File: src/rtl/naozhong_buzzer_pkg.sv
// Shared types and helpers for the alarm buzzer stage.
package naozhong_buzzer_pkg;

  typedef enum logic [1:0] {
    IDLE   = 2'd0,
    RING   = 2'd1,
    SNOOZE = 2'd2,
    DONE   = 2'd3
  } nz_state_e;

  // Width that holds 0..n-1, never less than one bit.
  function automatic int cw(input int n);
    return (n > 1) ? $clog2(n) : 1;
  endfunction

endpackage

File: src/rtl/naozhong_buzzer_tick_gen.sv
// Free-running strobe: one-clock pulse every DIV clocks, phase set by reset.
module tick_gen
  import naozhong_buzzer_pkg::*;
#(
  parameter int DIV = 50_000
) (
  input  logic clk,
  input  logic rst_n,
  output logic tick
);

  localparam int W = cw(DIV);

  logic [W-1:0] cnt;

  assign tick = (cnt == W'(DIV - 1));

  // Divider counter, wraps on the strobe.
  always_ff @(posedge clk) begin
    if (!rst_n) cnt <= '0;
    else        cnt <= tick ? '0 : cnt + 1'b1;
  end

endmodule

File: src/rtl/naozhong_buzzer.sv
// Alarm buzzer: turns the comparator match level into a gated beep cadence
// with stop, snooze and auto-timeout; DONE holds off retrigger for the minute.
module naozhong_buzzer
  import naozhong_buzzer_pkg::*;
#(
  parameter int CLK_HZ      = 50_000_000,
  parameter int TONE_HZ     = 2_000,
  parameter int BEEP_ON_MS  = 200,
  parameter int BEEP_OFF_MS = 200,
  parameter int TIMEOUT_MS  = 60_000,
  parameter int SNOOZE_MS   = 300_000
) (
  input  logic clk,
  input  logic rst_n,
  input  logic audio,
  input  logic stop_key,
  input  logic snooze_key,
  output logic buzzer,
  output logic ringing,
  output logic snoozing
);

  localparam int HALF   = CLK_HZ / (2 * TONE_HZ);
  localparam int BEEP_P = BEEP_ON_MS + BEEP_OFF_MS;
  localparam int RW     = cw(TIMEOUT_MS);
  localparam int SW     = cw(SNOOZE_MS);
  localparam int BW     = cw(BEEP_P);
  localparam int TW     = cw(HALF);

  logic          ms_tick;
  logic [2:0]    stp_sr, snz_sr;
  logic          audio_d;
  logic          stp_rise, snz_rise, a_rise;

  nz_state_e     state, nxt;
  logic [RW-1:0] ring_ms, ring_n;
  logic [SW-1:0] snz_ms, snz_n;
  logic [BW-1:0] beep_ms, beep_n;
  logic [TW-1:0] tone_cnt, tone_cnt_n;
  logic          tone_q, tone_q_n;
  logic          enter_ring;
  logic          beep_on_n;

  tick_gen #(.DIV(CLK_HZ / 1000)) u_tick (
    .clk   (clk),
    .rst_n (rst_n),
    .tick  (ms_tick)
  );

  // Two-stage synchronizers plus one edge-history stage for each key;
  // audio_d resets high so a level already present at release is not an edge.
  always_ff @(posedge clk) begin
    if (!rst_n) begin
      stp_sr  <= '0;
      snz_sr  <= '0;
      audio_d <= 1'b1;
    end else begin
      stp_sr  <= {stp_sr[1:0], stop_key};
      snz_sr  <= {snz_sr[1:0], snooze_key};
      audio_d <= audio;
    end
  end

  assign stp_rise = stp_sr[1] & ~stp_sr[2];
  assign snz_rise = snz_sr[1] & ~snz_sr[2];
  assign a_rise   = audio & ~audio_d;

  // Next state and counter updates; stop outranks snooze and timeout.
  always_comb begin
    nxt        = state;
    ring_n     = ring_ms;
    snz_n      = snz_ms;
    beep_n     = beep_ms;
    tone_cnt_n = tone_cnt;
    tone_q_n   = tone_q;
    enter_ring = 1'b0;
    case (state)
      IDLE: begin
        if (a_rise) begin
          nxt        = RING;
          enter_ring = 1'b1;
        end
      end
      RING: begin
        if (stp_rise) nxt = DONE;
        else if (snz_rise) begin
          nxt   = SNOOZE;
          snz_n = '0;
        end else if (ms_tick && ring_ms == RW'(TIMEOUT_MS - 1)) nxt = DONE;
        else begin
          if (tone_cnt == TW'(HALF - 1)) begin
            tone_cnt_n = '0;
            tone_q_n   = ~tone_q;
          end else tone_cnt_n = tone_cnt + 1'b1;
          if (ms_tick) begin
            ring_n = ring_ms + 1'b1;
            beep_n = (beep_ms == BW'(BEEP_P - 1)) ? '0 : beep_ms + 1'b1;
          end
        end
      end
      SNOOZE: begin
        if (stp_rise) nxt = DONE;
        else if (ms_tick && snz_ms == SW'(SNOOZE_MS - 1)) begin
          nxt        = RING;
          enter_ring = 1'b1;
        end else if (ms_tick) snz_n = snz_ms + 1'b1;
      end
      default: begin
        if (!audio) nxt = IDLE;
      end
    endcase
    if (enter_ring) begin
      ring_n     = '0;
      beep_n     = '0;
      tone_cnt_n = '0;
      tone_q_n   = 1'b0;
    end
    beep_on_n = (int'(beep_n) < BEEP_ON_MS);
  end

  // State, counters and outputs; outputs follow the next state so they
  // drop on the same edge the state leaves RING/SNOOZE.
  always_ff @(posedge clk) begin
    if (!rst_n) begin
      state    <= IDLE;
      ring_ms  <= '0;
      snz_ms   <= '0;
      beep_ms  <= '0;
      tone_cnt <= '0;
      tone_q   <= 1'b0;
      buzzer   <= 1'b0;
      ringing  <= 1'b0;
      snoozing <= 1'b0;
    end else begin
      state    <= nxt;
      ring_ms  <= ring_n;
      snz_ms   <= snz_n;
      beep_ms  <= beep_n;
      tone_cnt <= tone_cnt_n;
      tone_q   <= tone_q_n;
      ringing  <= (nxt == RING);
      snoozing <= (nxt == SNOOZE);
      buzzer   <= (nxt == RING) & tone_q_n & beep_on_n;
    end
  end

endmodule
File: config.mk
export PLATFORM = ihp-sg13g2
export DESIGN_NAME = naozhong_buzzer
export DESIGN_NICKNAME = d
export VERILOG_FILES = /design/src/rtl/naozhong_buzzer_pkg.sv /design/src/rtl/naozhong_buzzer_tick_gen.sv /design/src/rtl/naozhong_buzzer.sv
export SDC_FILE = /design/constraint.sdc
export NUM_CORES = 1
export LEC_CHECK = 0
export ABC_AREA = 1
export BUFFER_PORTS_ARGS = -buffer_cell sg13g2_buf_4
export CORE_AREA = 18 18 150 153
export DETAILED_ROUTE_END_ITERATION = 8
export DIE_AREA = 0 0 168 171
export HOLD_SLACK_MARGIN = 0.02
export PLACE_DENSITY = 0.7
export SLEW_MARGIN = 20
export SYNTH_ARGS = -nofsm -noshare
export SYNTH_HDL_FRONTEND = slang
export SYNTH_SLANG_ARGS = --single-unit
File: constraint.sdc
create_clock -name clk -period 1.45 [get_ports clk]
set_input_delay 0.29 -clock clk [delete_from_list [all_inputs] [get_ports clk]]
set_output_delay 0.29 -clock clk [all_outputs]
set_load 0.1 [all_outputs]
Yosys cells after proc, flatten, opt, wreduce, memory -nomap -nowiden
Index checks and enable logic that the tools add are counted.
{"block": "op_classes", "n_addsub": 5, "n_lt_le_gt_ge": 1, "eq_ne": 14, "n_mux": 32, "n_bitwise": 13, "n_reduce_logical": 9}
{"cell": "19-bit 2-to-1 mux", "count": 5}
{"cell": "9-bit 2-to-1 mux", "count": 7}
{"cell": "19-bit case mux with 2 select lines", "count": 1}
{"cell": "16-bit by 1-bit adder with 16-bit output (second input constant)", "count": 2}
{"cell": "16-bit == test (second input constant)", "count": 2}
{"cell": "19-bit by 1-bit adder with 19-bit output (second input constant)", "count": 1}
{"cell": "19-bit == test (second input constant)", "count": 1}
{"cell": "14-bit by 1-bit adder with 14-bit output (second input constant)", "count": 1}
{"cell": "14-bit == test (second input constant)", "count": 1}
{"cell": "14-bit 2-to-1 mux", "count": 1}
{"cell": "2-bit 2-to-1 mux", "count": 7}
{"cell": "2-bit != test (second input constant)", "count": 5}
{"cell": "9-bit by 1-bit adder with 9-bit output (second input constant)", "count": 1}
{"cell": "9-bit == test (second input constant)", "count": 1}
{"cell": "9-bit by 8-bit < comparator with 1-bit output (second input constant)", "count": 1}
{"cell": "1-bit 2-to-1 mux", "count": 9}
{"cell": "1-bit inverter", "count": 8}
{"cell": "2-bit case mux with 3 select lines", "count": 1}
{"cell": "6-bit AND reduction", "count": 1}
{"cell": "1-bit AND", "count": 5}
{"cell": "5-bit AND reduction", "count": 1}
{"cell": "2-bit by 1-bit == test with 1-bit output (second input constant)", "count": 2}
{"cell": "2-bit == test (second input constant)", "count": 2}
{"cell": "4-bit AND reduction", "count": 1}
{"cell": "5 further kinds", "count": 7}
{"block": "word_totals", "register_bits": 87, "input_bits": 5, "output_inout_bits": 3, "word_cells": 87}

Depth between registers and ports, before layout
{"block": "depth", "ltp_word": 10, "mapped_depth": 15, "mapped_depth_nobuf": 14}

Modules after synthesis
Synthesis repeated with hierarchy kept, for this count alone.
{"block": "unflattened", "cells_unflattened": 522, "area_unflattened_um2": 7845.4}
{"mod": "naozhong_buzzer", "instances": 1, "cells_per_inst": 436, "area_per_inst_um2": 6481.0}
{"mod": "tick_gen", "instances": 1, "cells_per_inst": 86, "area_per_inst_um2": 1364.4}

Least setup slack after synthesis
OpenSTA, ideal clock, no wires.
{"block": "synth_timing", "path_kind": "register to register", "from": "register u_tick.cnt[0]", "to": "register u_tick.cnt[15]", "setup_ns": 0.119, "t_arrival_ns": 1.263, "t_required_ns": 1.331, "path_slack_ns": 0.068, "path_stages_with_launch": 10, "period_less_slack_ns": 1.382, "path_cell_list": "dfrbpq_1 -> nand2_2 -> nor3_2 -> nand4_1 -> nor3_2 -> nand4_1 -> nor3_2 -> and2_1 -> nor2_2 -> nor2_2"}
{"block": "synth_between", "elab_chain_cells": 2}
{"item": "from (decl)", "line_no": "naozhong_buzzer_tick_gen.sv:14", "source": "logic [W-1:0] cnt;"}
{"item": "from (signal assigned)", "line_no": "naozhong_buzzer_tick_gen.sv:21", "source": "else cnt <= tick ? '0 : cnt + 1'b1;"}
{"item": "parallel branches: the longest is 2 deep, another holds 16-bit by 1-bit adder with 16-bit output"}
Parallel ways; which one is timed is not known.
A chain may end at the register's enable or synchronous reset.

Worst setup path after layout
{"block": "layout_timing", "from": "register snz_ms[18]", "to": "register snz_ms[9]"}
{"block": "layout_between", "elab_chain_cells": 4}
{"item": "from (decl)", "line_no": "naozhong_buzzer.sv:37", "source": "logic [SW-1:0] snz_ms, snz_n;"}
{"item": "from (signal assigned)", "line_no": "naozhong_buzzer.sv:137", "source": "snz_ms <= snz_n;"}
{"item": "19-bit == test", "line_no": "naozhong_buzzer.sv:103", "source": "else if (ms_tick && snz_ms == SW'(SNOOZE_MS - 1)) begin"}
{"item": "1-bit logical AND", "line_no": "naozhong_buzzer.sv:103"}
{"item": "2-bit != test (no line)"}
{"item": "6-bit AND reduction (no line)"}
Every way passes these cells.

==> impl_metrics.py <==
metrics = {
    "yosys": {
        "number_of_standard_cells_after_synthesis": 623,
        "synth_unique_cells": 29,
        "yosysWarningCount": 1,
        "synth-seq-cells": 87,
        "synthesis.area_sq_um": 8568,
        "synthesis.area_per_instance_sq_um": 13.75,
        "seq_area_frac_synth_pct": 49.75,
    },
    "timing": {
        "slew_viol_final": 0,
        "fmax_ghz": 0.6582,
        "finalCritPeriodShare_pct": 104.8,
        "period_needed_ps": 1519,
        "fin_tns_setup_ps": -625.5,
        "transition_time_at_the_pin_with_the_least_slew_margin_ps": 196.2,
        "grt_setup_unrepaired": "yes",
        "final-hold-violation-count": 0,
        "whs_ps": 94.09,
        "fin_ws_ps": -69.21,
        "max_slew_margin_pct": 92.18,
        "fanout_violations": 1,
        "finClkSkew_ps": 6.449,
        "setup-violations-final": 23,
    },
    "worst_hold_path": {
        "min_path_cells": 3,
        "min_path_type": "primary input to flip-flop",
        "hold_end": "stp_sr[0]",
        "min_from": "stop_key",
    },
    "floorplanning": {
        "ioPinCount": 8,
        "dieWidth_um": 168,
        "initial_core_utilization_pct": 49.24,
        "std_cell_rows": 35,
        "coreArea_sq_um": 17400,
        "floorplan.die_area_sq_um": 28730,
        "well_tap_count": 0,
        "chipHeight_um": 171,
    },
    "setup_path": {
        "critical_path_depth": 11,
        "crit_arrival_ps": 1730,
        "critPathBufInv": 3,
        "crit_chain": "nand4_1 -> nor2_1 -> nand3_1 -> o21ai_1 -> nand2_2 -> nand3_1 -> buf_4 -> buf_4 -> buf_2 -> nand2_1 -> a21oi_1",
        "cp_data_required_time_ps": 1660,
        "regToRegEndpoint": "snz_ms[9]",
        "critPathTopFamily": "simple AND/OR/NAND/NOR gates",
        "critical-path-slowest-cell": "sg13g2_dfrbpq_1",
        "worst_r2r_path_depth": 11,
        "worst_setup_path_start_kind": "flip-flop",
        "reg2reg_from": "snz_ms[18]",
        "worst-setup-path-type": "flip-flop to flip-flop",
        "r2r_setup_slack_ps": -70,
        "critical_path.max_stage_delay_ps": 230,
        "critical_path.endpoint_type": "flip-flop",
        "timing.critical_path.fanout_max": 7,
    },
    "global_routing": {
        "grt_remaining_overflow": 0,
        "grt_max_degree": 17,
        "grt_pass1_wl_mm": 24.83,
        "gr-usage-all-layers_pct": 7.362,
        "antenna_found_initial": 0,
        "via_count_of_the_first_global_routing_pass": 4381,
    },
    "finish": {
        "layout_net_count": 860,
        "antennaDiodeCount": 0,
        "post_route_cells_drive_above_1_share_pct": 20.65,
        "fin_util_pct": 64.45,
        "flow.area_growth_from_synthesis_pct": 30.90,
        "filler_cell_count": 931,
    },
    "status": {
        "violations_in_the_final_reports": "fanout limit, setup timing",
        "result_of_the_run": "finished with violations",
    },
    "route": {
        "metal3_wirelength_mm": 5.979,
        "drt_iter0_drc": 230,
        "via_density": 5.277,
        "antenna_violating_nets_post_route": 0,
        "post_detailed_routing_wire_length_mm": 15.32,
        "num_vias": 4549,
        "drt_pre_antenna_iters": 4,
        "remaining_drc_errors": 0,
        "detail_route.wirelength.metal2_mm": 8.606,
        "metal4RoutedLength_um": 737,
        "wl_per_cell_um": 17.78,
    },
    "cts": {
        "cts-htree-levels": 4,
        "max-clock-path-buffers": 2,
        "cts_hold_buf": 0,
        "cts.root.buffer_cell": "sg13g2_buf_4",
        "clock_sinks": 87,
        "cts-buffers-inserted": 17,
        "clk_pin_slew_ps": 40,
        "clk-insertion-delay-late_ps": 340,
        "cts_tree": "built",
    },
    "place": {
        "pre_cts_ws_ps": -125.0,
        "place.gp.congestion": 0.4700,
        "port_buffers": 7,
        "detailedPlacementHpwl_mm": 11.15,
    },
    "job": {
        "maxCapViolCount": 0,
    },
    "power_and_ir_drop": {
        "power.ir.vdd_worst_v": 0.01448,
        "power-per-cell-area_nw_per_um2": 440.5,
        "leakage_nw": 430.8,
    },
}
==> power breakdown <==
group	total (mW)	switching, mW	internal (mW)
combinational	0.181	0.118	0.0623
clock	1.49	0.636	0.851
sequential	3.27	0.00596	3.27
==> metal layers <==
layer / GRT usage, % / share of wire, % / vias to the layer above
Metal1: - / - / 2454
Metal2: 20.32 / 56 / 1954
Metal3: 10.21 / 39 / 141
Metal4: 0.3254 / 4.8 / 0
Metal5: 0 / 0 / -
==> worst register-to-register path, delay by kind of cell, from the launching register on <==
kind                   cells  stage delay [ps]
buffers and inverters      3              300
AOI/OAI and AO/OA          2              260
and+or+nand+nor            6              610
DFF                        1              230
==> metrics by stage <==
| step | total power [mW] | cell area, sq um | std cells |
|---|---|---|---|
| global route | 5.095 | 11210 | 862 |
| floorplan | 3.397 | 9192 | 709 |
| CTS | 4.951 | 10650 | 843 |
| finish | 4.940 | 11210 | 862 |
| global placement | 3.447 | 9930 | 801 |
| detailed placement | 3.450 | 9930 | 801 |
==> cell usage after synthesis <==
| cell type | n | area share, % |
|---|---|---|
| sg13g2_a221oi_1 | 1 | 0.17 |
| sg13g2_o21ai_1 | 9 | 0.95 |
| sg13g2_nand4_1 | 18 | 2.3 |
| sg13g2_and3_1 | 3 | 0.44 |
| sg13g2_nand2_2 | 4 | 0.51 |
| sg13g2_buf_8 | 1 | 0.28 |
| sg13g2_nor2b_1 | 9 | 0.95 |
| sg13g2_buf_2 | 4 | 0.42 |
| sg13g2_nand3_1 | 29 | 3.1 |
| sg13g2_xor2_1 | 1 | 0.17 |
| sg13g2_nor4_2 | 1 | 0.25 |
| sg13g2_nand3b_1 | 2 | 0.30 |
| sg13g2_inv_2 | 1 | 0.085 |
| sg13g2_nor3_1 | 81 | 8.6 |
| sg13g2_dfrbpq_1 | 87 | 50 |
| sg13g2_nand2b_1 | 9 | 0.95 |
| sg13g2_nor4_1 | 3 | 0.38 |
| sg13g2_inv_4 | 1 | 0.13 |
| sg13g2_nor2_2 | 4 | 0.51 |
| sg13g2_xnor2_1 | 6 | 1.0 |
| sg13g2_nand2_1 | 84 | 7.1 |
| sg13g2_nor2_1 | 126 | 11 |
| sg13g2_tiehi | 1 | 0.085 |
| sg13g2_and2_1 | 3 | 0.32 |
| sg13g2_inv_1 | 98 | 6.2 |
| sg13g2_buf_1 | 5 | 0.42 |
| sg13g2_nor3_2 | 6 | 1.1 |
| sg13g2_a21oi_1 | 25 | 2.6 |
| sg13g2_buf_4 | 1 | 0.17 |
==> layout make-up <==
| cell class | count | area (sq um) | share of cell area, % |
|---|---|---|---|
| timing repair buffer | 138 | 1217 | 10.86 |
| sequential | 87 | 4282 | 38.18 |
| clock buffer | 17 | 391.9 | 3.495 |
| inverter | 100 | 571.5 | 5.096 |
| tie | 87 | 631.4 | 5.630 |
| clock inverter | 9 | 48.99 | 0.4368 |
| multi-input combinational | 424 | 4072 | 36.30 |
==> kinds of logic after synthesis <==
| group | count (synthesis) | synth area share [%] |
|---|---|---|
| buffers and inverters | 111 | 7.730 |
| AOI/OAI and AO/OA | 35 | 3.770 |
| other | 1 | 0.08471 |
| and+or+nand+nor | 382 | 37.48 |
| xor gates and xnor gates | 7 | 1.186 |
| DFF | 87 | 49.75 |
==> placed cells by master (no fill, tap or decap), types with 11 or more instances in the layout <==
cell and count:
sg13g2_nor2_2 36, sg13g2_buf_2 18, sg13g2_buf_8 21, sg13g2_dfrbpq_1 76, sg13g2_dfrbpq_2 11, sg13g2_nand4_1 18, sg13g2_nor3_2 35, sg13g2_nand2_2 20
sg13g2_buf_4 15, sg13g2_a21oi_1 21, sg13g2_buf_1 101, sg13g2_nand3_1 29, sg13g2_nor2_1 94, sg13g2_nor3_1 52, sg13g2_tiehi 87, sg13g2_inv_1 98
sg13g2_nand2_1 68
==> worst max path at each step <==
stage	slack (ps)	start	to
floorplan	70	u_tick.cnt[0]	u_tick.cnt[15]
global placement	-70	u_tick.cnt[9]	snz_ms[6]
detailed placement	-130	u_tick.cnt[6]	snz_ms[18]
CTS	-20	u_tick.cnt[1]	u_tick.cnt[15]
global route	-180	u_tick.cnt[4]	snz_ms[10]
finish	-70	snz_ms[18]	snz_ms[9]
==> registers in the layout, indices dropped and copies added (netlist names) <==
signal      flops
buzzer          1
beep_ms         9
stp_sr          3
tone_q          1
tone_cnt       14
state           2
ringing         1
ring_ms        16
snz_ms         19
snoozing        1
u_tick.cnt     16
snz_sr          3
audio_d         1
==> repair_timing <==
item | in CTS | in global routing
setup buffers | 16 | 23
pin swaps | 19 | 26
resized for setup | 35 | 98
setup endpoints to repair | 51 | 61
Note: power is estimated with default switching activity, not from simulation.
